$ cat config.mk
export PLATFORM = asap7
export DESIGN_NAME = keypad_entry_buffer
export DESIGN_NICKNAME = d
export VERILOG_FILES = /design/src/rtl/keypad_entry_buffer.sv
export SDC_FILE = /design/constraint.sdc
export NUM_CORES = 1
export LEC_CHECK = 0
export BUFFER_PORTS_ARGS = -buffer_cell BUFx2_ASAP7_75t_R
export CORE_MARGIN = 2.5
export CORE_UTILIZATION = 60
export CORNER = BC
export DETAILED_ROUTE_END_ITERATION = 7
export HOLD_SLACK_MARGIN = 8.0
export PLACE_DENSITY = 0.92
export SLEW_MARGIN = 20
export SYNTH_ARGS = -nofsm -noshare
export SYNTH_HDL_FRONTEND = slang
export SYNTH_SLANG_ARGS = --single-unit
$ cat constraint.sdc
# times in ps, capacitances in fF
create_clock -name CLK -period 400 [get_ports CLK]
set_input_delay 20 -clock CLK [delete_from_list [all_inputs] [get_ports CLK]]
set_output_delay 20 -clock CLK [all_outputs]
set_load 1 [all_outputs]
$ cat src/rtl/keypad_entry_buffer.sv
// Keypad entry buffer: turns debounced scanner codes into BCD edits and converts the entry to binary on enter.
// Optional build macro KEYPAD_AUTOCLR_EN blanks the buffer when each conversion completes.
//
// state | meaning
// ------+------------------------------------------------------------
// IDLE  | accepting key events, buffer editable
// CONV  | BCD -> binary, one digit per cycle, most significant first
// DONE  | one cycle, VALUE_VLD high, VALUE already holds the new result
module keypad_entry_buffer #(
   parameter int NUM_DIGITS  = 4,
   parameter int VAL_W       = 14,
   parameter int SYNC_STAGES = 2
) (
   input  logic                      CLK,
   input  logic                      RESET,
   input  logic [4:0]                KEY_IN,
   input  logic                      PRESS,
   output logic [4*NUM_DIGITS-1:0]   DIGITS,
   output logic [3:0]                DIGIT_CNT,
   output logic [VAL_W-1:0]          VALUE,
   output logic                      VALUE_VLD,
   output logic                      BUSY,
   output logic                      ERR
);

   localparam int          IDX_W   = (NUM_DIGITS > 1) ? $clog2(NUM_DIGITS) : 1;
   localparam logic [3:0]  MAX_CNT = 4'(NUM_DIGITS);
   localparam logic [3:0]  KEY_BS  = 4'hA;
   localparam logic [3:0]  KEY_CLR = 4'hB;
   localparam logic [3:0]  KEY_ENT = 4'hC;

   typedef enum logic [1:0] {S_IDLE, S_CONV, S_DONE} state_t;

   state_t                           state_q, state_d;
   logic [SYNC_STAGES-1:0][4:0]      key_sync;
   logic [SYNC_STAGES-1:0]           press_sync;
   logic [4:0]                       key_s;
   logic                             key_act, key_act_q, key_evt, evt_ok;
   logic [3:0]                       code;
   logic [4*NUM_DIGITS-1:0]          digits_q, digits_d, digits_ins, digits_shr;
   logic [3:0]                       cnt_q, cnt_d;
   logic                             err_q, err_d;
   logic [VAL_W-1:0]                 acc_q, acc_nxt, value_q;
   logic [IDX_W-1:0]                 idx_q;
   logic [3:0]                       cur_digit;
   logic                             busy, vld, conv_last;

   always_ff @(posedge CLK or negedge RESET) begin
      if (!RESET) begin
         key_sync   <= '1;
         press_sync <= '0;
         key_act_q  <= 1'b0;
      end else begin
         key_sync   <= {key_sync[SYNC_STAGES-2:0], KEY_IN};
         press_sync <= {press_sync[SYNC_STAGES-2:0], PRESS};
         key_act_q  <= key_act;
      end
   end

   // Edge detector runs regardless of BUSY so a key held through a conversion never fires late.
   assign key_s   = key_sync[SYNC_STAGES-1];
   assign code    = key_s[3:0];
   assign key_act = press_sync[SYNC_STAGES-1] & ~key_s[4];
   assign key_evt = key_act & ~key_act_q;
   assign evt_ok  = key_evt && (state_q == S_IDLE);

   always_ff @(posedge CLK or negedge RESET) begin
      if (!RESET) state_q <= S_IDLE;
      else        state_q <= state_d;
   end

   always_comb begin
      state_d = state_q;
      case (state_q)
         S_IDLE:  if (evt_ok && code == KEY_ENT) state_d = S_CONV;
         S_CONV:  if (idx_q == '0) state_d = S_DONE;
         S_DONE:  state_d = S_IDLE;
         default: state_d = S_IDLE;
      endcase
   end

   always_comb begin
      busy      = (state_q != S_IDLE);
      vld       = (state_q == S_DONE);
      conv_last = (state_q == S_CONV) && (idx_q == '0);
   end

   // acc*10 as (acc<<3)+(acc<<1); result is latched on the last CONV edge so VALUE is valid with VALUE_VLD.
   assign digits_shr = digits_q >> {idx_q, 2'b00};
   assign cur_digit  = digits_shr[3:0];
   assign acc_nxt    = (acc_q << 3) + (acc_q << 1) + VAL_W'(cur_digit);

   always_ff @(posedge CLK or negedge RESET) begin
      if (!RESET) begin
         acc_q   <= '0;
         idx_q   <= '0;
         value_q <= '0;
      end else begin
         if (state_q == S_IDLE && state_d == S_CONV) begin
            acc_q <= '0;
            idx_q <= IDX_W'(NUM_DIGITS - 1);
         end else if (state_q == S_CONV) begin
            acc_q <= acc_nxt;
            idx_q <= idx_q - 1'b1;
         end
         if (conv_last) value_q <= acc_nxt;
      end
   end

   always_comb begin
      digits_d        = digits_q;
      cnt_d           = cnt_q;
      err_d           = err_q;
      digits_ins      = digits_q << 4;
      digits_ins[3:0] = code;
      if (evt_ok) begin
         if (code <= 4'd9) begin
            if (!(cnt_q == 4'd0 && code == 4'd0)) begin
               if (cnt_q < MAX_CNT) begin
                  digits_d = digits_ins;
                  cnt_d    = cnt_q + 4'd1;
               end else begin
                  err_d = 1'b1;
               end
            end
         end else if (code == KEY_BS) begin
            if (cnt_q != 4'd0) begin
               digits_d = digits_q >> 4;
               cnt_d    = cnt_q - 4'd1;
            end
         end else if (code == KEY_CLR) begin
            digits_d = '0;
            cnt_d    = 4'd0;
            err_d    = 1'b0;
         end
      end
`ifdef KEYPAD_AUTOCLR_EN
      if (conv_last) begin
         digits_d = '0;
         cnt_d    = 4'd0;
      end
`endif
   end

   always_ff @(posedge CLK or negedge RESET) begin
      if (!RESET) begin
         digits_q <= '0;
         cnt_q    <= 4'd0;
         err_q    <= 1'b0;
      end else begin
         digits_q <= digits_d;
         cnt_q    <= cnt_d;
         err_q    <= err_d;
      end
   end

   assign DIGITS    = digits_q;
   assign DIGIT_CNT = cnt_q;
   assign VALUE     = value_q;
   assign VALUE_VLD = vld;
   assign BUSY      = busy;
   assign ERR       = err_q;

endmodule

**Yosys cells after proc, flatten, opt, wreduce, memory -nomap -nowiden**

Cells that the tools add are included.

- Register bits: 65

- Add/sub/neg operators: 5
- Magnitude comparators: 2
- Equality and inequality tests: 11
- Shifts and indexed selects: 1
- Multiplexer cells: 24
- Bitwise gates (word level): 4
- Reductions and logical operators: 16

Operator list:

| cell | count |
|---|---|
| 16-bit two-way mux | 6 |
| 13-bit two-way mux | 2 |
| 4-bit two-way mux | 6 |
| 16-bit by 4-bit >> shifter with 4-bit output | 1 |
| 14-bit adder | 1 |
| 14-bit by 4-bit adder with 14-bit output | 1 |
| 4-bit == test, second input constant | 3 |
| 5-bit AND reduction | 2 |
| 4-bit logical NOT | 2 |
| 2-bit two-way mux | 4 |
| 2-bit != test, second input constant | 3 |
| 2-bit nonzero test | 3 |
| 1-bit logical AND | 5 |
| 1-bit two-way mux | 5 |
| 4-bit by 1-bit adder with 4-bit output, second input constant | 1 |
| 2-bit by 1-bit == test with 1-bit output, second input constant | 2 |
| 4-bit less-or-equal comparator, second input constant | 1 |
| 2-bit logical NOT | 2 |
| 4-bit by 3-bit less-than comparator with 1-bit output, second input constant | 1 |
| 2-bit case mux with 2 select lines | 1 |
| 4-bit nonzero test | 1 |
| 4-bit by 1-bit subtractor with 4-bit output, second input constant | 1 |
| 3-bit by 2-bit != test with 1-bit output, second input constant | 1 |
| 3-bit nonzero test | 1 |
| 5 further kinds | 7 |

**Longest topological paths before layout**

Gate-level depths: netlist of run 1.

- Word-level depth: 10
- Mapped depth: 15
- Gate-level depth less buffers: 14

**Worst setup path before layout of run 1**

OpenSTA, ideal clock, no wires.

- Path kind: register -> register
- Start point: register idx_q[1]
- End point: register acc_q[12]
- Setup time: 14.9 ps
- Arrival: 355.6 ps
- Slack: 29.5 ps
- Cell stages (with the launch flop): 15
- Path buffers: 2
- Period minus slack after synthesis: 370.5 ps
- Path through: DFFASRHQNx1 > BUFx6f > BUFx2 > NAND2x1 > OA211x2 > NOR2x1 > FAx1 > FAx1 > INVx1 > OA211x2 > AO21x1 > OAI21x1 > OA31x2 > XNOR2x2 > AO32x1

- Word-level cells in the longest chain between the ends: 6

RTL lines:

| what | line | text |
|---|---|---|
| start, declared | 44 | `logic [IDX_W-1:0] idx_q;` |
| start signal, assigned | 101 | `idx_q <= IDX_W'(NUM_DIGITS - 1);` |
| start signal, assigned | 104 | `idx_q <= idx_q - 1'b1;` |
| parallel branches: the longest is 6 deep, another holds 14-bit by 4-bit adder with 14-bit output | -- |  |
| end signal, assigned | 103 | `acc_q <= acc_nxt;` |
| end, declared | 43 | `logic [VAL_W-1:0] acc_q, acc_nxt, value_q;` |

Parallel ways; which one is timed is not known. The select of a mux whose other input is x is not followed.
A chain may end at the register's enable or synchronous reset.

**Final worst setup path of run 1**

Same ends and word-level chain as after synthesis.

==> out/qor.csv, run 1 <==
metric,value,unit
hold_violations,0,
hp-class,in -> async,
numCtsBuffers,9,
cp_data_arrival_time,421,ps
slew_headroom,36.7,%
synthCells,439,
cts.sink_count,65,
drt_wl_total,1280,um
ios,45,
route.antenna.remaining_nets,0,
drive_gt1_share,36.9,%
fillerInstances,475,
die-area,230,um2
dp_cells,597,
switching_share,43.6,%
utilization,72.8,%
fmax,2590,MHz
drc,0,
ys_seq_elements,65,
syn_to_final_growth,15.6,%
tightest_slew,203,ps
yosysSeqAreaShare,39.8,%
grt_use_total,6.79,%
cts_resized,0,
grt_max_degree,52,
start_util,63.0,%
synth_area,61.9,um2
cts_max_path_buffers,2,
core-area,98.2,um2
dp_hpwl,918,um
clock-root-buffer,BUFx2,
place_congestion,0.575,
grt_pass1_wl,2030,um
dr.pass1.iters,4,
rows,36,
finalClockSkew,5.44,ps
synth_flop_cell,DFFASRHQNx1,
die_height,15.2,um
final_nets,572,
postCtsSetupRepairBufs,0,
critPathLaunchType,flop,
cp-end-kind,flop,
fin_crit_sh,96.6,%
num_vias,4552,
async_flop_share,100,%
rsz0062_at_grt,false,
rrSetupSlack,14,ps
grt_overflow,0,
synth.avg_cell_area,0.141,um2
htreeDepth,3,
fin_setup_tns,0,ps
status,finished clean,
insertion_delay,49,ps
die_w,15.2,um
mostFrequentLayoutCells,"BUFx2, INVx1, DFFASRHQNx1, TIEHIx1, AO21x1",
drt_iter0_markers,178,
setup_viol,0,
grt_pass1_vias,4103,
io_buffers,44,
critical_path_class,reg -> reg,
ir_drop,7.12,mV
p_leak,35.8,nW
p_comb_share,61.7,%
cts_tree,done,
layout_commonest_cell,BUFx2,
clk_pin_slew,29,ps
p_clk_share,9.3,%
wl_per_cell,2.00,um
drv_cap,0,
crit_required,435,ps
holdBufCountCts,25,
p_per_area,22500,nW/um2
min_period,386,ps
drv_slew,0,
p_seq_share,29.0,%
avgViaCountPerCell,7.13,
synth_warnings,1,
setup_slack,13.7,ps
antenna_cells,0,
p_int,0.000905,W
fin_cells,638,
synth_cell_types,39,
path_max_fanout,7,
dpl_worst_slack,23.4,ps
p_sw,0.000701,W
## layer usage
metal	part of all wire [%]	routed length, um	GRT usage [%]
M7	0	0	0
M3	53	681	14.8
M6	0	0	0
M2	30	386	13.3
M5	2.0	26	1.55
M4	14	181	3.20
## power by group through the flow
stage          clock network [W]  registers (W)  logic, W
3_3_place_gp                   0       0.000467  0.000961
6_report                0.000149       0.000465  0.000992
4_1_cts                 0.000148       0.000463  0.000989
2_1_floorplan                  0       0.000414  0.000901
5_1_grt                 0.000158       0.000472   0.00103
3_5_place_dp                   0       0.000471  0.000981
## cell usage after synthesis (all sizes together) (4+ instances only)
master | number | area share [%]
AND3 | 8 | 1.1
MAJ | 4 | 0.85
OR2 | 13 | 1.8
AOI21 | 17 | 3.2
NOR2 | 18 | 2.5
AO21 | 26 | 3.7
XOR2 | 10 | 2.6
OAI22 | 5 | 1.2
AO32 | 6 | 1.1
OA21 | 23 | 3.8
AOI221 | 11 | 3.6
BUF | 30 | 4.1
DFFASRHQN | 65 | 40
OA211 | 14 | 2.6
XNOR2 | 24 | 6.2
NAND2 | 25 | 3.6
OAI21 | 13 | 2.5
INV | 70 | 5.0
AND2 | 16 | 2.3
OR3 | 18 | 2.5
## registers in the layout, summed over array words and instances (netlist names)
register and count:
idx_q 2, press_sync 2, DIGITS 16, DIGIT_CNT 4, VALUE 14, acc_q 13
key_s 5, key_sync 5, key_act_q 1, state_q 2, ERR 1
## cell families (layout without fill, tap and decap cells)
logic type / Yosys count / count (layout) / synth area share [%]
other cells: 1 / 65 / 0.0707
fa+ha+maj: 7 / 7 / 1.84
xor+xnor: 34 / 34 / 8.81
buf+inv: 100 / 163 / 9.10
simple gates: 104 / 104 / 15.0
flops: 65 / 65 / 39.8
compound gates: 128 / 128 / 25.3
## cell type report
| type | instances | area [um2] | share of cell area [%] |
|---|---|---|---|
| clock buffers | 9 | 0.656 | 0.918 |
| clock inverters | 7 | 0.846 | 1.18 |
| inverters | 70 | 3.12 | 4.36 |
| multi-input cells | 273 | 31.6 | 44.1 |
| flip-flops and latches | 65 | 24.6 | 34.5 |
| well taps | 72 | 2.10 | 2.94 |
| tie cells | 65 | 2.84 | 3.98 |
| repair buffers | 77 | 5.73 | 8.02 |
## worst max-delay path: stages (launching register included)
cell and delay (ps):
DFFASRHQNx1 58, NAND2x1 12, OA211x2 21, NOR2x1 12, FAx1 79, FAx1 47, INVx1 15, OA211x2 24
AO21x1 21, OAI21x1 17, OA31x2 26, XNOR2x2 22, AO32x1 18
## final timing paths
kind                             startpoint            end  depth (start not counted)
worst max-delay path               idx_q[1]      acc_q[12]                         12
worst min-delay path                  RESET       VALUE[5]                          2
worst max register to register     idx_q[1]      acc_q[12]                         12
worst min register to register  key_sync[1]       key_s[1]                          1
max in group asynchronous             RESET      acc_q[10]                          3
min in group CLK                      PRESS  press_sync[0]                          5
## through the flow
step	power [W]	instance area [um2]	hold WS, ps
after floorplan	0.00132	64.7	-5.79
after global placement	0.00143	68.2	21.1
after detailed placement	0.00145	68.2	21.2
after CTS	0.00160	71.5	13.7
after global routing	0.00166	71.5	10.3
final	0.00161	71.5	9.29
Power figures use the tool's default switching activity.
==> inputs of run 2 (changes only) <==
--- a/config.mk
+++ b/config.mk
@@ -11,7 +11,7 @@
 export CORNER = BC
 export DETAILED_ROUTE_END_ITERATION = 7
 export HOLD_SLACK_MARGIN = 8.0
-export PLACE_DENSITY = 0.92
+export PLACE_DENSITY = 0.89
 export SLEW_MARGIN = 20
 export SYNTH_ARGS = -nofsm -noshare
 export SYNTH_HDL_FRONTEND = slang
==> out/qor.csv, run 2 (synthesis results as in run 1) <==
metric,value,unit,change
status,finished clean,,
min_period,379,ps,-7.47 ps
critical_path_class,reg -> reg,,
p_seq_share,28.4,%,-0.6 points
fin_setup_tns,0,ps,unchanged
fillerInstances,471,,-0.84%
dp_cells,597,,unchanged
switching_share,43.0,%,-0.63 points
grt_use_total,6.75,%,-0.040 points
largest_reg_flops,16,,unchanged
tightest_slew,195,ps,-7.72 ps
core-area,98.2,um2,unchanged
fin_crit_sh,94.7,%,-1.9 points
mostFrequentLayoutCells,"BUFx2, INVx1, DFFASRHQNx1, TIEHIx1, AO21x1",,
multi_input_area,31.6,um2,unchanged
grt_max_degree,34,,-35%
p_comb_share,62.1,%,+0.4 points
p_per_area,22400,nW/um2,-0.16%
grt_pass1_vias,4102,,-0.024%
drc,0,,unchanged
syn_to_final_growth,15.6,%,about the same
numCtsBuffers,9,,unchanged
cts_resized,0,,unchanged
hold_violations,0,,unchanged
cp_data_arrival_time,413,ps,-8 ps
m2Wirelength,382,um,-1.0%
antenna_cells,0,,unchanged
crit_required,434,ps,about the same
drt_iter0_markers,152,,-15%
dp_hpwl,912,um,-0.68%
hp-class,in -> async,,
regArea,24.6,um2,unchanged
setup_slack,21.2,ps,+7.47 ps
grt.m4_usage,3.51,%,+0.31 points
drv_slew,0,,unchanged
setup_viol,0,,unchanged
avgViaCountPerCell,7.04,,-1.3%
p_leak,35.9,nW,+0.37%
critPathLaunchType,flop,,
cts_tree,done,,
dr.pass1.iters,4,,unchanged
p_sw,0.000690,W,-1.5%
drive_gt1_share,37.3,%,+0.33 points
path_max_fanout,7,,unchanged
ir_drop,8.28,mV,+16%
finalClockSkew,4.32,ps,-1.12 ps
cp-end-kind,flop,,
p_clk_share,9.4,%,about the same
busiest_layer,M3,,
cp_cell_sequence,NAND2x1 > OA211x2 > NOR2x1 > FAx1 > FAx1 > INVx1 > OA211x2 > AO21x1 > OAI21x1 > OA31x2 > XNOR2x2 > AO32x1,,
p_int,0.000915,W,+1.0%
use_m3,14.3,%,-0.46 points
ios,45,,unchanged
route.m4.wl,186,um,+2.8%
grt_overflow,0,,unchanged
place_congestion,0.571,,-0.63%
wl_per_cell,1.95,um,-2.3%
postCtsSetupRepairBufs,0,,unchanged
clk_pin_slew,28,ps,about the same
rsz0062_at_grt,false,,
wl_m3,657,um,-3.5%
fin_cells,641,,+0.47%
fmax,2640,MHz,+2.0%
whs,14.3,ps,+4.99 ps
critPathMaxStageDelay,79,ps,about the same
start_util,63.0,%,unchanged
drv_cap,0,,unchanged
cts_max_path_buffers,2,,unchanged
clock-root-buffer,BUFx2,,
num_vias,4515,,-0.81%
drt_wl_total,1250,um,-1.8%
slew_headroom,39.1,%,+2.4 points
die_height,15.2,um,unchanged
die_w,15.2,um,unchanged
layout_commonest_cell,BUFx2,,
die-area,230,um2,unchanged
cts.sink_count,65,,unchanged
rows,36,,unchanged
final_nets,575,,+0.52%
io_buffers,44,,unchanged
route.antenna.remaining_nets,0,,unchanged
grt_use_m2,13.7,%,+0.41 points
insertion_delay,48,ps,about the same
dpl_worst_slack,22.6,ps,-0.857 ps
slowest_stage,FAx1,,
grt_pass1_wl,2040,um,+0.39%
htreeDepth,3,,unchanged
## run 2: changes by cell type in the layout (fill, tap and decap cells not counted)
cell,change
BUFx2,+3
BUFx8,+1
CKINVDCx5p33,-1
INVx4,+1
INVx5,-1
## run 2: worst paths after layout
check / startpoint / endpoint / slack (ps) / cells after the start
setup / recovery: idx_q[1] / acc_q[12] / 21 / 12
hold reg to reg: key_sync[2] / key_s[2] / 30 / 1
hold / removal: RESET / key_s[1] / 14 / 4
max in group asynchronous: RESET / DIGITS[8] / 326 / 5
min in group CLK: KEY_IN[0] / key_sync[0] / 15 / 5
setup reg to reg: idx_q[1] / acc_q[12] / 21 / 12
## run 2: area by class of cell
cell class,instances,area share (%)
multi-input cells,273,44.1
flip-flops and latches,65,34.4
repair buffers,80,8.31
inverters,70,4.36
tie cells,65,3.97
well taps,72,2.93
clock buffers,10,1.16
clock inverters,6,0.713
## run 2: stage by stage
step | area [um2] | total power [W] | utilization [%]
2_1_floorplan | 64.7 | 0.00132 | -
3_3_place_gp | 68.2 | 0.00143 | 69.4
3_5_place_dp | 68.2 | 0.00145 | 69.4
4_1_cts | 71.5 | 0.00160 | 72.9
5_1_grt | 71.5 | 0.00166 | 72.9
6_report | 71.5 | 0.00161 | 72.9
## run 2: critical path: cells and delay by family, from the launching register on
| kind | cells | cell delay (ps) |
|---|---|---|
| xor gates and xnor gates | 1 | 22 |
| buffers and inverters | 1 | 15 |
| AOI/OAI and AO/OA | 6 | 126 |
| DFF | 1 | 57 |
| adders and majority gates | 2 | 120 |
| and+or+nand+nor | 2 | 24 |
## run 2: power by group through the flow
stage	clock [W]	sequential [W]	combinational [W]
final	0.000152	0.000456	0.000997
after floorplan	0	0.000414	0.000901
after detailed placement	0	0.000463	0.000989
after global routing	0.000159	0.000462	0.00104
after global placement	0	0.000461	0.000971
after CTS	0.000151	0.000455	0.000999
## run 2: layer usage
metal | vias up | share of wire (%)
M7 | - | 0
M4 | 48 | 15
M5 | 0 | 2.1
M1 | 1644 | -
M3 | 368 | 52
M2 | 2455 | 31
M6 | 0 | 0
## run 2: what timing repair did
item,CTS,global route
hold buffers,28,0
endpoints found under the hold margin,28,0
setup endpoints to repair,0,1
==> inputs of run 3 (changes only) <==
--- a/config.mk
+++ b/config.mk
@@ -9,6 +9,7 @@
 export CORE_MARGIN = 2.5
 export CORE_UTILIZATION = 60
 export CORNER = BC
+export CTS_CLUSTER_SIZE = 30
 export DETAILED_ROUTE_END_ITERATION = 7
 export HOLD_SLACK_MARGIN = 8.0
 export PLACE_DENSITY = 0.89
==> constraint.sdc (replaced) <==
# times in ps, capacitances in fF
create_clock -name CLK -period 442 [get_ports CLK]
set_input_delay 22.1 -clock CLK [delete_from_list [all_inputs] [get_ports CLK]]
set_output_delay 22.1 -clock CLK [all_outputs]
set_load 1 [all_outputs]
==> out/qor.csv, run 3 (synthesis results as in run 1) <==
metric,value,unit,change
fillerInstances,484,,+2.8%
m2Wirelength,390,um,+2.1%
path_max_fanout,8,,+1
drv_slew,0,,unchanged
dp_hpwl,888,um,-2.6%
cts_tree,done,,
power,0.00145,W,-9.7%
switching_share,42.8,%,-0.17 points
fin_setup_tns,0,ps,unchanged
dp_cells,592,,-0.84%
drv_cap,0,,unchanged
grt_max_degree,35,,+2.9%
p_leak,35.7,nW,-0.69%
drt_iter0_markers,174,,+14%
route.antenna.remaining_nets,0,,unchanged
ir_drop,6.58,mV,-21%
cp_data_arrival_time,436,ps,+23 ps
core-area,98.2,um2,unchanged
hp-class,in -> reg,,
placed_area,67.7,um2,-0.64%
clk_pin_slew,30,ps,+2 ps
holdBufCountCts,28,,unchanged
min_period,402,ps,+22.7 ps
final_nets,570,,-0.87%
fin_cells,636,,-0.78%
drc,0,,unchanged
status,finished clean,,
p_seq_share,30.1,%,+1.7 points
die_height,15.2,um,unchanged
antenna_cells,0,,unchanged
cts_resized,0,,unchanged
dr.pass1.iters,4,,unchanged
cts_max_path_buffers,2,,unchanged
rrSetupSlack,40,ps,+19 ps
p_clk_share,10.3,%,+0.9 points
grt_use_total,6.55,%,-0.20 points
avgViaCountPerCell,6.94,,-1.4%
wl_per_cell,1.92,um,-1.7%
die-area,230,um2,unchanged
utilization,72.6,%,-0.31 points
ios,45,,unchanged
p_per_area,20300,nW/um2,-9.4%
start_util,63.0,%,unchanged
critPathLaunchType,flop,,
reg2regPathDepth,12,,unchanged
p_int,0.000828,W,-9.5%
rows,36,,unchanged
route.m4.wl,158,um,-15%
syn_to_final_growth,15.2,%,
p_sw,0.000621,W,-10%
final_area,71.2,um2,-0.43%
setup_viol,0,,unchanged
critical_path_class,reg -> reg,,
p_comb_share,59.6,%,-2.5 points
io_buffers,44,,unchanged
tightest_slew,195,ps,-0.0267 ps
wl_m3,650,um,-1.1%
mostFrequentLayoutCells,"BUFx2, INVx1, DFFASRHQNx1, TIEHIx1, AO21x1",,
largest_reg_flops,16,,unchanged
grt_pass1_vias,4098,,-0.098%
place_congestion,0.584,,+2.2%
crit_required,476,ps,+42 ps
postCtsSetupRepairBufs,0,,unchanged
fin_crit_sh,90.8,%,-3.9 points
grt_overflow,0,,unchanged
insertion_delay,49,ps,about the same
hold_violations,0,,unchanged
finalClockSkew,5.96,ps,+1.64 ps
numCtsBuffers,9,,unchanged
drive_gt1_share,36.7,%,-0.56 points
clock-root-buffer,BUFx2,,
grt_pass1_wl,2000,um,-2.1%
num_vias,4417,,-2.2%
rsz0062_at_grt,false,,
cts.sink_count,65,,unchanged
layout_commonest_cell,BUFx2,,
slew_headroom,39.1,%,about the same
drt_wl_total,1220,um,-2.5%
hold_path_depth,5,,
htreeDepth,3,,unchanged
cp-end-kind,flop,,
die_w,15.2,um,unchanged
fmax,2490,MHz,-5.7%
run 3: cell type report:
| class | instances | area, um2 | area share [%] |
|---|---|---|---|
| clock buffer | 10 | 0.889 | 1.25 |
| clock inverter | 6 | 0.583 | 0.819 |
| inverter | 70 | 3.12 | 4.38 |
| multi-input combinational | 273 | 31.6 | 44.3 |
| sequential | 65 | 24.6 | 34.6 |
| tap | 72 | 2.10 | 2.95 |
| tie | 65 | 2.84 | 3.99 |
| timing repair buffer | 75 | 5.51 | 7.74 |
run 3: worst paths after layout:
path / startpoint / end
max in group asynchronous: RESET / idx_q[0]
min reg2reg: key_sync[2] / key_s[2]
min in group asynchronous: RESET / key_s[4]
max: idx_q[1] / acc_q[12]
max reg2reg: idx_q[1] / acc_q[12]
min: KEY_IN[3] / key_sync[3]
run 3: through the flow:
stage	hold slack [ps]	worst slack [ps]
after floorplan	-3.69	71.5
after global placement	23.2	60.6
after detailed placement	23.4	48.0
after CTS	15.3	42.6
after global routing	15.1	27.8
final	17.3	40.5
run 3: metal layers:
| layer | global-route usage (%) | share of wire (%) |
|---|---|---|
| M3 | 14.0 | 53 |
| M6 | 0 | 0 |
| M5 | 1.20 | 1.8 |
| M2 | 13.1 | 32 |
| M4 | 3.44 | 13 |
| M7 | 0 | 0 |
run 3: power groups by stage:
| stage | Clock, W | Sequential [W] | Combinational (W) |
|---|---|---|---|
| after floorplan | 0 | 0.000375 | 0.000816 |
| after global placement | 0 | 0.000441 | 0.000845 |
| after detailed placement | 0 | 0.000443 | 0.000857 |
| after CTS | 0.000148 | 0.000436 | 0.000865 |
| after global routing | 0.000156 | 0.000444 | 0.000903 |
| final | 0.000149 | 0.000436 | 0.000864 |
run 3: critical path, stage by stage (launching register included):
cell and delay (ps):
DFFASRHQNx1 70, NAND2x1 15, OA211x2 22, NOR2x1 12, FAx1 79, FAx1 47, INVx1 14, OA211x2 24
AO21x1 20, OAI21x1 17, OA31x2 27, XNOR2x2 22, AO32x1 18
